### src/rtl/mod_mul_pkg.sv
// Shared ALU definitions for the modular multiplier.
package mod_mul_pkg;

    localparam int unsigned WIDTH = 32;

    typedef enum logic [1:0] {
        StIdle,
        StReduce,
        StMul
    } state_t;

    typedef logic [4:0] cnt_t;

endpackage

### src/rtl/mod_cond_sub.sv
// Conditional subtract: returns t >= p ? t - p : t.
module mod_cond_sub
    import mod_mul_pkg::*;
(
    input  logic [WIDTH+1:0] t_i,
    input  logic [WIDTH-1:0] p_i,
    output logic [WIDTH+1:0] r_o
);

    logic [WIDTH+1:0] p_ext;

    // Zero-extend the modulus and subtract it when it fits.
    always_comb begin
        p_ext = {2'b00, p_i};
        if (t_i >= p_ext) begin
            r_o = t_i - p_ext;
        end else begin
            r_o = t_i;
        end
    end

endmodule

### src/rtl/mod_mul.sv
// Sequential modular multiplier: outC = (a * b) mod p, one bit per cycle.
// b is first reduced mod p (32 cycles), then MSB-first interleaved
// multiply-reduce over a (32 cycles).
module mod_mul
    import mod_mul_pkg::*;
(
    input  logic             clk,
    input  logic             reset_n,
    input  logic             start,
    input  logic [WIDTH-1:0] a,
    input  logic [WIDTH-1:0] b,
    input  logic [WIDTH-1:0] p,
    output logic [WIDTH-1:0] outC,
    output logic             rdy,
    output logic             done,
    output logic             err
);

    state_t           state_q, state_d;
    cnt_t             cnt_q, cnt_d;
    logic [WIDTH-1:0] a_q, a_d;
    logic [WIDTH-1:0] b_q, b_d;
    logic [WIDTH-1:0] p_q, p_d;
    // Running remainder in REDUCE, running product R in MUL; always < p.
    logic [WIDTH-1:0] acc_q, acc_d;
    logic [WIDTH-1:0] br_q, br_d;
    logic [WIDTH-1:0] outc_q, outc_d;
    logic             done_q, done_d;
    logic             err_q, err_d;

    logic [WIDTH+1:0] red_t;
    logic [WIDTH+1:0] mul_t;
    logic [WIDTH+1:0] sub1_in;
    logic [WIDTH+1:0] sub1_out;
    logic [WIDTH+1:0] sub2_out;
    logic             unused_sub_msbs;

    // Candidate values for both phases; the first subtractor is shared via a mux.
    always_comb begin
        red_t   = {1'b0, acc_q, b_q[cnt_q]};
        mul_t   = {1'b0, acc_q, 1'b0} + (a_q[cnt_q] ? {2'b00, br_q} : '0);
        sub1_in = (state_q == StMul) ? mul_t : red_t;
    end

    mod_cond_sub u_sub1 (
        .t_i (sub1_in),
        .p_i (p_q),
        .r_o (sub1_out)
    );

    mod_cond_sub u_sub2 (
        .t_i (sub1_out),
        .p_i (p_q),
        .r_o (sub2_out)
    );

    // Both reductions leave results below p, so the top two bits are always zero.
    assign unused_sub_msbs = ^sub2_out[WIDTH+1:WIDTH];

    // Next-state logic: FSM, counter and datapath.
    always_comb begin
        state_d = state_q;
        cnt_d   = cnt_q;
        a_d     = a_q;
        b_d     = b_q;
        p_d     = p_q;
        acc_d   = acc_q;
        br_d    = br_q;
        outc_d  = outc_q;
        err_d   = err_q;
        done_d  = 1'b0;
        unique case (state_q)
            StIdle: begin
                if (start) begin
                    a_d     = a;
                    b_d     = b;
                    p_d     = p;
                    err_d   = 1'b0;
                    acc_d   = '0;
                    cnt_d   = 5'd31;
                    state_d = StReduce;
                end
            end
            StReduce: begin
                if (p_q == '0) begin
                    // Modulus zero: finish immediately with an error.
                    outc_d  = '0;
                    err_d   = 1'b1;
                    done_d  = 1'b1;
                    state_d = StIdle;
                end else if (cnt_q == 5'd0) begin
                    br_d    = sub1_out[WIDTH-1:0];
                    acc_d   = '0;
                    cnt_d   = 5'd31;
                    state_d = StMul;
                end else begin
                    acc_d = sub1_out[WIDTH-1:0];
                    cnt_d = cnt_q - 5'd1;
                end
            end
            StMul: begin
                acc_d = sub2_out[WIDTH-1:0];
                if (cnt_q == 5'd0) begin
                    outc_d  = sub2_out[WIDTH-1:0];
                    done_d  = 1'b1;
                    state_d = StIdle;
                end else begin
                    cnt_d = cnt_q - 5'd1;
                end
            end
            default: begin
                state_d = StIdle;
            end
        endcase
    end

    // State and datapath registers.
    always_ff @(posedge clk or negedge reset_n) begin
        if (!reset_n) begin
            state_q <= StIdle;
            cnt_q   <= '0;
            a_q     <= '0;
            b_q     <= '0;
            p_q     <= '0;
            acc_q   <= '0;
            br_q    <= '0;
            outc_q  <= '0;
            done_q  <= 1'b0;
            err_q   <= 1'b0;
        end else begin
            state_q <= state_d;
            cnt_q   <= cnt_d;
            a_q     <= a_d;
            b_q     <= b_d;
            p_q     <= p_d;
            acc_q   <= acc_d;
            br_q    <= br_d;
            outc_q  <= outc_d;
            done_q  <= done_d;
            err_q   <= err_d;
        end
    end

    // Registered outputs; rdy is a straight decode of the idle state.
    always_comb begin
        outC = outc_q;
        done = done_q;
        err  = err_q;
        rdy  = (state_q == StIdle);
    end

endmodule

### config.mk
export PLATFORM = asap7
export DESIGN_NAME = mod_mul
export DESIGN_NICKNAME = d
export VERILOG_FILES = /design/src/rtl/mod_mul_pkg.sv /design/src/rtl/mod_cond_sub.sv /design/src/rtl/mod_mul.sv
export SDC_FILE = /design/constraint.sdc
export NUM_CORES = 1
export LEC_CHECK = 0
export BUFFER_PORTS_ARGS = -buffer_cell BUFx2_ASAP7_75t_R
export CORE_UTILIZATION = 40
export CORNER = TC
export DETAILED_ROUTE_END_ITERATION = 12
export GPL_TIMING_DRIVEN = 0
export HOLD_SLACK_MARGIN = 10.0
export PLACE_DENSITY = 0.6
export SETUP_SLACK_MARGIN = 10.0
export SYNTH_ARGS = -nofsm -noshare
export SYNTH_HDL_FRONTEND = slang
export SYNTH_SLANG_ARGS = --single-unit
### constraint.sdc
# times in ps, capacitances in fF
create_clock -name clk -period 2060 [get_ports clk]
set_input_delay 412 -clock clk [delete_from_list [all_inputs] [get_ports clk]]
set_output_delay 412 -clock clk [all_outputs]
set_load 2 [all_outputs]
Word level (Yosys, flattened, before mapping) --
Index checks and enable logic that the tools add are counted. Widths: inputs -> output; s select.
Operators by class: add/sub/neg operators 4, $lt $le $gt $ge 3, equal/unequal tests 8, mux-type cells 31, bitwise logic cells 1, reduce and logical (&&, ||, !) cells 13
Operator list (number):
- $mux 32 | 7
- $pmux 32 s3 | 1
- $ge 34x32->1 | 2
- $mux 34 | 2
- $pmux 32 s2 | 1
- $add 33x32->34 | 1
- $sub 34x32->34 | 1
- $logic_not 32->1 | 1
- $sub 32x32->32 | 1
- $mux 5 | 4
- $pmux 5 s3 | 1
- $reduce_and 3->1 | 5
- $bmux 1 s5 | 2
- $mux 2 | 4
- $ne 2x2->1 const B | 4
- $lt 5x6->1 const B | 1
- $mux 1 | 6
- $pmux 2 s3 | 1
- $logic_not 5->1 | 1
- $sub 5x1->5 const B | 1
- $pmux 1 s2 | 2
- $reduce_and 4->1 | 1
- $reduce_bool 2->1 | 2
- $ne 3x3->1 const B | 1
- 7 further kinds | 7
Word-level totals: flip-flop bits (word level) 201, input bits 99, output and inout bits 35, logic and storage cells 70

Logic depth before layout (Yosys ltp) --
Gate-level depths: netlist of the first run.
word-level depth 11, depth in mapped cells 43, mapped depth without buffers 34

By module --
Synthesis of the first run repeated with hierarchy kept, for this count alone.
Second synthesis, totals: cells, all modules 2205, area total of the unflattened synthesis 279.353 µm²
Modules (own cells, without submodules):
- mod_mul | instances 1, cells an instance 1413, area an instance 190.502 µm²
- mod_cond_sub | instances 2, cells an instance 396, area an instance 44.425 µm²

Least setup slack after synthesis of the first run --
OpenSTA, ideal clock, no wires.
path kind reg2reg, start register cnt_q[0], end register acc_q[0], setup time 26.3 ps, arrival 1250.7 ps, required time 2033.7 ps, setup slack 783.0 ps, cell stages (with the launch flop) 44, buffers on the path 9, cells stage by stage DFFASRHQNx1 BUFx6f BUFx6f NAND2x1 OA211x2 OR3x1 AO22x1 BUFx3 OA21x2 BUFx3 BUFx3 AND3x1 OR3x1 FAx1 INVx1 FAx1 FAx1 INVx1 [... 8 more ...] BUFx2 BUFx2 OR3x1 AND2x2 FAx1 INVx1 OA31x2 OR3x1 AO21x1 AND3x1 OR3x2 OA21x2 BUFx6f BUFx12f AO21x1 AND3x1 OA211x2 AOI21x1
Between the ends: longest elaborated chain between the ends 10, elaborated cells on any way between the ends 17, classes of those cells add/sub: 3; order compare: 2; mux: 11; reduce/logical: 1
Ends and longest elaborated chain:
- start, declared | RTL line mod_mul.sv:20 | cnt_t cnt_q, cnt_d;
- start signal, assigned | RTL line mod_mul.sv:132 | cnt_q <= cnt_d;
- $bmux 1 s5 | RTL line mod_mul.sv:41 | mul_t = {1'b0, acc_q, 1'b0} + (a_q[cnt_q] ? {2'b00, br_q} : '0);
- $mux 1 (not written as such) | RTL line mod_mul.sv:41
- $mux 32 | RTL line mod_mul.sv:41
- $add 33x32->34 | RTL line mod_mul.sv:41
- $mux 34 (*) | RTL line mod_mul.sv:42 | sub1_in = (state_q == StMul) ? mul_t : red_t;
- $sub 34x32->34 / $ge 34x32->1 (equally long branches) | RTL line mod_cond_sub.sv:16, mod_cond_sub.sv:15
- $mux 34 (*) | RTL line mod_cond_sub.sv:15 | if (t_i >= p_ext) begin
- net sub1_out[1] | RTL line mod_mul.sv:34 | logic [WIDTH+1:0] sub1_out;
- $ge 34x32->1 (*) | RTL line mod_cond_sub.sv:15
- $mux 32 (*) | RTL line mod_cond_sub.sv:15
- $pmux 32 s3 (*) | RTL line mod_mul.sv:72 | unique case (state_q)
- end signal, assigned | RTL line mod_mul.sv:125 | acc_q <= '0;
- end signal, assigned | RTL line mod_mul.sv:136 | acc_q <= acc_d;
- end, declared | RTL line mod_mul.sv:25 | logic [WIDTH-1:0] acc_q, acc_d;
The timed path passes the listed nets; every way through them passes the cells marked *. The select of a mux whose other input is x is not followed. A chain may end at the register's enable or synchronous reset.

Worst setup path after layout of the first run --
start register cnt_q[1], end register acc_q[0]
Same word-level chain as after synthesis.

==> metrics, run 1 <==
later-pin clock latency in the skew report=92 ps; Mapped Cells=2715; global-route M2 utilization=31.9%; total wire length=11.7 mm; Initial Utilization=40.2%; pins over their slew limit=0; clock slew at reported path FFs=16 ps; Setup crit end=acc_q[0]; Final Util=44.2%; FF+latch area=76.2 um2; post-DP HPWL=9.54 mm; Worst Setup SP=cnt_q[1]; share of the yosys chip area belonging to registers=22.7%; max cap viols=0; Num CTS Buffers=15; Yosys reg bits=201; Pre-antenna DRT Iters=5; Fin. Hold Viols=0; Post-CTS Setup Bufs=0; number of global-route vias before repair=25500; CTS max path bufs=3; Period minus WS final=1539 ps; I/O Buffers=133; GRT Max-Usage Layer=M2; Hold Path Depth=1; dpl cells=3319; status=complete, no violations; worst-path maximum fanout=10; crit path kind=register to register; vias per std cell=8.96; total track usage=14.0%; Worst R2R Path Depth=43; CTS Root Cell=BUFx8; largest net degree at the start of global routing=70; Worst EP arrival=1606 ps; worst reg2reg startpoint=cnt_q[1]; unrepaired setup endpoints after global routing=false; 1st-iter DRT viols=816; Site Rows=107; fin cells=3343; fmax=0.650 GHz; first-pass GRT wire length=16.3 mm; top-area cell type share of the netlist area=22.7%; skew final=10.8 ps; Avg Inst Size Synth=0.124 um2; reg2reg end=acc_q[0]; final layout net count=3171; wire per inst=3.49 um; Critical Path Max Stage Delay=55 ps; ant diodes=0; area of the multi-input gates=237 um2; Fill cells=4319; M4 Use GR=4.70%; count leader, synth=AO21x1; Syn. warnings=1; WP data required=2127 ps; Overflow after GRT=0; worst slew pin tran=161 ps; Post-synth ARST share=100%; Die Area=960 um2; PnR worst setup slack=521 ps; M3 usage=28.3%; top cells by area, synth=DFFASRHQNx1, AO21x1, XNOR2x2; Final Setup Violations=0; Worst Hold Class=register to register; R2R Setup Slk=521 ps; Clock Sinks=201; P&R area growth vs syn=10.1%; total vias in the final route=29900; startpoint type of the worst setup path=register; gpl congestion=0.696; Tcrit/Tclk final=74.7%; H-tree depth=1; area of the mapped netlist=336 um2; Place WS=550 ps; Slowest-stage cell, CP=DFFASRHQNx1; number of remaining DRC errors=0; post-synth top area cell=DFFASRHQNx1; Synth cell types=54; share of cells above drive strength 1=36.2%; Die W=31.0 um; synth cell count leaders=AO21x1, DFFASRHQNx1, INVx1, AND2x2, NOR2x1; hold_buf cts=0; setup tns final=0 ps; Main synth FF type=DFFASRHQNx1; relative slew slack=49.6%; crit end category=register; post-route ant nets=0; CTS tree=done; die height=31.0 um; # IOs=134; worst hold start=outC[13]; CORE AREA=836 um2; post_cts resized=0
## placed cells by master, fill, tap and decap left out, types with 23 or more instances in the layout
cell,n
OR3x1,116
AND4x1,77
NAND2x1,134
DFFASRHQNx1,201
AOI21x1,47
AND3x1,160
AND2x2,188
AO21x1,309
INVx1,201
AO221x1,34
NOR2x1,167
AO32x1,37
AOI211x1,23
OA21x2,74
OR2x2,78
OAI21x1,39
BUFx2,283
OA211x2,114
TIEHIx1,201
XNOR2x2,133
AO31x2,27
NOR3x1,32
MAJx2,56
OR4x1,60
XOR2x2,23
OA31x2,30
## how the worst min path moves through the flow
stage | end | slack, ps
2_1_floorplan | outC[21] | 55
3_3_place_gp | err | 57
3_5_place_dp | outC[20] | 58
4_1_cts | outC[13] | 58
5_1_grt | err | 59
6_report | outC[13] | 57
## state kept, by name, summed over array words and instances (netlist names)
register  flops
a_q          32
acc_q        32
b_q          32
br_q         32
outC         32
p_q          32
cnt_q         5
state_q       2
done          1
err           1
## cell families after synthesis
group	count (synthesis)	share of synthesized area, %
AND/OR/NAND/NOR	1078	30.2
buffers and inverters	383	6.89
flip-flops	201	22.7
AO/OA/AOI/OAI	831	30.0
XOR/XNOR	161	7.71
adder cells (fa/ha/maj)	60	2.43
other	1	0.0130
## metrics by stage
step,hold slack [ps],cell area (um2)
after floorplan,55.2,345
after CTS,57.8,370
after detailed placement,57.6,364
after global placement,57.3,362
final,57.4,370
after global routing,59.2,370
## per-layer routing
metal,up-vias,wire length (um)
M7,-,0
M6,0,9
M5,5,425
M4,272,1540
M3,2722,5550
M2,16600,4140
M1,10300,-
## final cells by class
type | count | share of cell area, %
tap | 268 | 2.11
inverter | 202 | 2.39
multi-input combinational | 2130 | 64.0
sequential | 201 | 20.6
timing repair buffer | 136 | 3.00
clock buffer | 18 | 1.33
buffer | 181 | 3.87
clock inverter | 6 | 0.363
tie | 201 | 2.38
## worst max-delay path, delay by kind of cell, from the launching register on
kind | cells | cell delay (ps)
AO/OA/AOI/OAI | 15 | 487
buffers and inverters | 13 | 392
AND/OR/NAND/NOR | 9 | 340
adder cells (fa/ha/maj) | 6 | 204
flip-flops | 1 | 55
Power of run 1 is not shown: default switching activity piles up to over one toggle a cycle in this logic, so the estimate is an artifact.
==> run 2: changes to the inputs <==
==> constraint.sdc (replaced) <==
# times in ps, capacitances in fF
create_clock -name clk -period 1499 [get_ports clk]
set_input_delay 299.8 -clock clk [delete_from_list [all_inputs] [get_ports clk]]
set_output_delay 299.8 -clock clk [all_outputs]
set_load 2 [all_outputs]
==> run 2 against run 1 <==
Against the previous run: count of clock-buffer cells in the layout did not move; maximum frequency increased by 5.1%; flip-flop and latch count stayed put; via count rose by 0.31%; global-route usage barely moved; wire length rose by 0.13%; first-iteration DRC count grew 2.5%; core utilization increased by 0.059 points; largest cell class unchanged.
==> metrics, run 2 (same netlist as run 1, synthesis figures left out) <==
total wire length=11.7 mm (+0.13%); routed length on M2=4.14 mm (about the same); clock slew at reported path FFs=16 ps (about the same); H-tree depth=1 (unchanged); Period minus WS final=1465 ps (-74.5 ps); # IOs=134 (unchanged); Pre-antenna DRT Iters=5 (unchanged); ant diodes=0 (unchanged); total track usage=14.0% (about the same); Crit path max-delay family=compound AO/OA/AOI/OAI gates; most frequent cells in the layout=AO21x1, BUFx2, INVx1, DFFASRHQNx1, TIEHIx1; crit end category=register; WP data required=1565 ps (-563 ps); relative slew slack=54.0% (+4.3 points); Fin. Hold Viols=0 (unchanged); Worst Hold Class=register to register; worst slew pin tran=147 ps (-13.9 ps); vias per std cell=8.97 (+0.16%); pins over their slew limit=0 (unchanged); buffers and inverters on the worst path=12 (-1); fin cells=3348 (+0.15%); Die W=31.0 um (unchanged); dpl cells=3319 (unchanged); hold_buf cts=0 (unchanged); Worst EP arrival=1530 ps (-76 ps); Num CTS Buffers=15 (unchanged); Clock Sinks=201 (unchanged); M3 usage=28.4% (+0.083 points); M4 Wirelength=1.55 mm (+0.58%); worst hold margin=57.4 ps (+0.00160 ps); GRT Max-Usage Layer=M2; number of remaining DRC errors=0 (unchanged); total vias in the final route=30000 (+0.31%); Site Rows=107 (unchanged); worst-path maximum fanout=10 (unchanged); M4 Use GR=4.78% (+0.072 points); unrepaired setup endpoints after global routing=false; post-DP HPWL=9.54 mm (unchanged); M3 wire len=5.58 mm (+0.58%); later-pin clock latency in the skew report=91 ps (about the same); number of global-route vias before repair=25500 (+0.18%); CTS tree=done; final layout net count=3176 (+0.16%); Tcrit/Tclk final=97.7% (+23 points); gpl congestion=0.696 (unchanged); global-route M2 utilization=31.8% (-0.048 points); first-pass GRT wire length=16.3 mm (about the same); CTS Root Cell=BUFx8; skew final=10.4 ps (-0.404 ps); die height=31.0 um (unchanged); commonest non-fill, non-tap cell in the layout=AO21x1; Slowest-stage cell, CP=DFFASRHQNx1; Critical Path Max Stage Delay=59 ps (+3 ps); Die Area=960 um2 (unchanged); I/O Buffers=133 (unchanged); 1st-iter DRT viols=836 (+2.5%); CTS max path bufs=3 (unchanged); CORE AREA=836 um2 (unchanged); startpoint type of the worst setup path=register; Initial Utilization=40.2% (unchanged); share of cells above drive strength 1=36.4% (+0.17 points); largest net degree at the start of global routing=70 (unchanged); Final Setup Violations=0 (unchanged); Overflow after GRT=0 (unchanged); P&R area growth vs syn=10.2%; Fill cells=4323 (+0.093%); crit path kind=register to register; status=complete, no violations; max cap viols=0 (unchanged); wire per inst=3.49 um (about the same); fmax=0.683 GHz (+5.1%); post-route ant nets=0 (unchanged)
[run 2: final timing paths]
path                          start        to  slack, ps  depth (start not counted)
max in group asynchronous   reset_n   p_q[30]       1057                          4
max                        cnt_q[0]  acc_q[0]         34                         43
max reg2reg                cnt_q[0]  acc_q[0]         34                         43
min                        outC[13]  outC[13]         57                          1
min reg2reg                outC[13]  outC[13]         57                          1
min in group asynchronous   reset_n   p_q[22]        206                          1
[run 2: what timing repair did]
item,4_1_cts,5_1_grt
endpoints found under the setup margin,19,42
pin swaps,3,3
cloned,0,0
setup buffers,3,2
resized for setup,1,3
[run 2: cell type report]
cell class	count	area (um2)	area share [%]
flip-flops and latches	201	76.2	20.6
clock inverters	6	1.34	0.362
clock buffers	18	4.93	1.33
plain buffers	181	14.3	3.87
multi-input cells	2130	237	63.9
inverters	202	8.85	2.39
tie cells	201	8.79	2.37
repair buffers	141	11.5	3.11
well taps	268	7.81	2.11
[run 2: routing by layer]
layer / share of wire [%] / vias up
M3: 48 / 2638
M7: 0.0086 / -
M5: 3.5 / 6
M4: 13 / 299
M6: 0.0086 / 4
M1: - / 10300
M2: 35 / 16800
[run 2: metrics by stage]
step	utilization [%]	setup TNS [ps]	area [um2]	setup WS, ps
5_1_grt	44.3	0	370	12.0
3_3_place_gp	43.3	-4.97	362	-4.97
2_1_floorplan	-	0	345	222
4_1_cts	44.3	0	370	26.2
3_5_place_dp	43.5	-10.9	364	-10.9
6_report	44.3	0	370	34.4
Power of run 2 is left out for the same reason.
==> run 3: changes to the inputs <==
--- a/config.mk
+++ b/config.mk
@@ -5,13 +5,15 @@
 export SDC_FILE = /design/constraint.sdc
 export NUM_CORES = 1
 export LEC_CHECK = 0
-export BUFFER_PORTS_ARGS = -buffer_cell BUFx2_ASAP7_75t_R
-export CORE_UTILIZATION = 40
+export CELL_PAD_IN_SITES_DETAIL_PLACEMENT = 0
+export CELL_PAD_IN_SITES_GLOBAL_PLACEMENT = 1
+export CORE_UTILIZATION = 52
 export CORNER = TC
 export DETAILED_ROUTE_END_ITERATION = 12
+export DONT_BUFFER_PORTS = 1
 export GPL_TIMING_DRIVEN = 0
 export HOLD_SLACK_MARGIN = 10.0
-export PLACE_DENSITY = 0.6
+export PLACE_DENSITY = 0.86
 export SETUP_SLACK_MARGIN = 10.0
 export SYNTH_ARGS = -nofsm -noshare
 export SYNTH_HDL_FRONTEND = slang
==> run 3 against run 2 <==
Against the previous run: the flow now finishes with violations (max-slew violations); wire length is 6.6% lower; largest cell class unchanged; critical path depth unchanged; first-iteration DRC count increased by 13%; register-to-register slack improved by 9 ps; maximum frequency grew 0.64%; highest routed layer unchanged.
==> metrics, run 3 (same netlist as run 1, synthesis figures left out) <==
status=complete, but fails checks; failing checks=max-slew violations; Hold Path Sink=err; pins over their slew limit=129 (+129); setup tns final=0 ps (unchanged); Die W=27.4 um (-12%); buffers and inverters on the worst path=13 (+1); I/O Buffers=0 (-100%); final layout net count=3039 (-4.3%); wire per inst=3.44 um (-1.5%); Final Setup Violations=0 (unchanged); 1st-iter DRT viols=948 (+13%); H-tree depth=1 (unchanged); Period minus WS final=1455 ps (-9.30 ps); R2R Setup Slk=44 ps (+9 ps); startpoint type of the worst setup path=register; unrepaired setup endpoints after global routing=false; most frequent cells in the layout=AO21x1, INVx1, DFFASRHQNx1, TIEHIx1, AND2x2; Crit path depth=43 (unchanged); Crit path max-delay family=compound AO/OA/AOI/OAI gates; total track usage=16.6% (+2.7 points); die height=27.4 um (-12%); Critical Path Max Stage Delay=63 ps (+4 ps); Worst Hold Class=register to register; CTS Root Cell=BUFx8; CTS tree=done; Pre-antenna DRT Iters=7 (+2); placed cell area=352 um2 (-3.3%); Initial Utilization=52.7% (+13 points); Worst R2R Path Depth=43 (unchanged); fin area=359 um2 (-3.1%); worst hold start=err; worst reg2reg startpoint=cnt_q[0]; largest net degree at the start of global routing=202 (+190%); worst hold margin=57.2 ps (-0.181 ps); Fin. Hold Viols=0 (unchanged); relative slew slack=-74.0% (-130 points); clock slew at reported path FFs=18 ps (+3 ps); gpl congestion=0.676 (-2.9%); CORE AREA=637 um2 (-24%); first-pass GRT wire length=15.4 mm (-5.1%); Tcrit/Tclk final=97.1% (-0.62 points); Num CTS Buffers=14 (-1); max cap viols=0 (unchanged); reg2reg end=acc_q[2]; # IOs=134 (unchanged); Worst EP arrival=1524 ps (-6 ps); P&R area growth vs syn=6.77%; commonest non-fill, non-tap cell in the layout=AO21x1; CTS max path bufs=3 (unchanged); Die Area=752 um2 (-22%); vias per std cell=9.21 (+2.6%); total vias in the final route=29300 (-2.6%); worst slew pin tran=557 ps (+409 ps); Final Util=56.3% (+12 points); number of remaining DRC errors=0 (unchanged); crit path kind=register to register; total wire length=10.9 mm (-6.6%); Slowest-stage cell, CP=DFFASRHQNx1; post-DP HPWL=8.89 mm (-6.8%); later-pin clock latency in the skew report=91 ps (about the same); share of cells above drive strength 1=33.5% (-2.8 points); post-route ant nets=0 (unchanged); Most common cell on crit path=OA21x2; skew final=10.3 ps (-0.158 ps); fmax=0.687 GHz (+0.64%); Clock Sinks=201 (unchanged); WP data required=1568 ps (+3 ps); ant diodes=0 (unchanged); number of global-route vias before repair=25000 (-1.9%); Hold Path Depth=1 (unchanged); worst-path maximum fanout=10 (unchanged); Overflow after GRT=0 (unchanged); Site Rows=93 (-13%); crit end category=register
## run 3: cell count changes in the layout (fill, tap and decap cells not counted), sizes merged
cell | before | now
INV | 205 | 204
BUF | 340 | 205
## run 3: final cells by class
type | instances | area (um2)
tie | 201 | 8.79
sequential | 201 | 76.2
inverter | 202 | 8.85
timing repair buffer | 5 | 0.787
tap | 233 | 6.79
fill | 3422 | 279
buffer | 181 | 14.3
clock buffer | 19 | 4.99
multi-input combinational | 2130 | 237
clock inverter | 5 | 1.31
## run 3: worst reg2reg max path: cells and delay by family (launching register included)
family | cells | stage delay (ps)
DFF | 1 | 63
AOI/OAI and AO/OA | 15 | 459
xor gates and xnor gates | 1 | 36
and+or+nand+nor | 8 | 299
adders and majority gates | 6 | 197
buffers and inverters | 13 | 380
## run 3: timing repair
item / CTS / global route
pin swaps: 2 / 3
hold buffers: 0 / 0
setup buffers: 2 / 2
resized for setup: 1 / 6
endpoints found under the setup margin: 16 / 28
## run 3: metal layers
layer / wire [um] / track usage [%] / part of all wire, % / vias to the layer above
M1: - / - / - / 10100
M2: 3480 / 35.7 / 32 / 16000
M3: 5260 / 34.0 / 48 / 2802
M4: 1710 / 7.17 / 16 / 324
M5: 434 / 4.02 / 4.0 / 17
M6: 13 / 0.0821 / 0.12 / 6
M7: 14 / 0.207 / 0.13 / -
## run 3: worst max-delay path by stage
stage                   from        end  slack (ps)
floorplan           cnt_q[0]   acc_q[0]         222
global placement    cnt_q[1]   acc_q[0]          -9
detailed placement  cnt_q[1]   acc_q[0]         -16
CTS                 cnt_q[1]   acc_q[0]          19
global route        cnt_q[0]  acc_q[15]          20
finish              cnt_q[0]   acc_q[2]          44
## run 3: through the flow
stage	setup WS, ps	cells
3_3_place_gp	-9.48	3148
4_1_cts	19.2	3174
5_1_grt	20.4	3177
2_1_floorplan	222	2915
6_report	43.7	3177
3_5_place_dp	-16.2	3148
Power of run 3 is left out for the same reason.
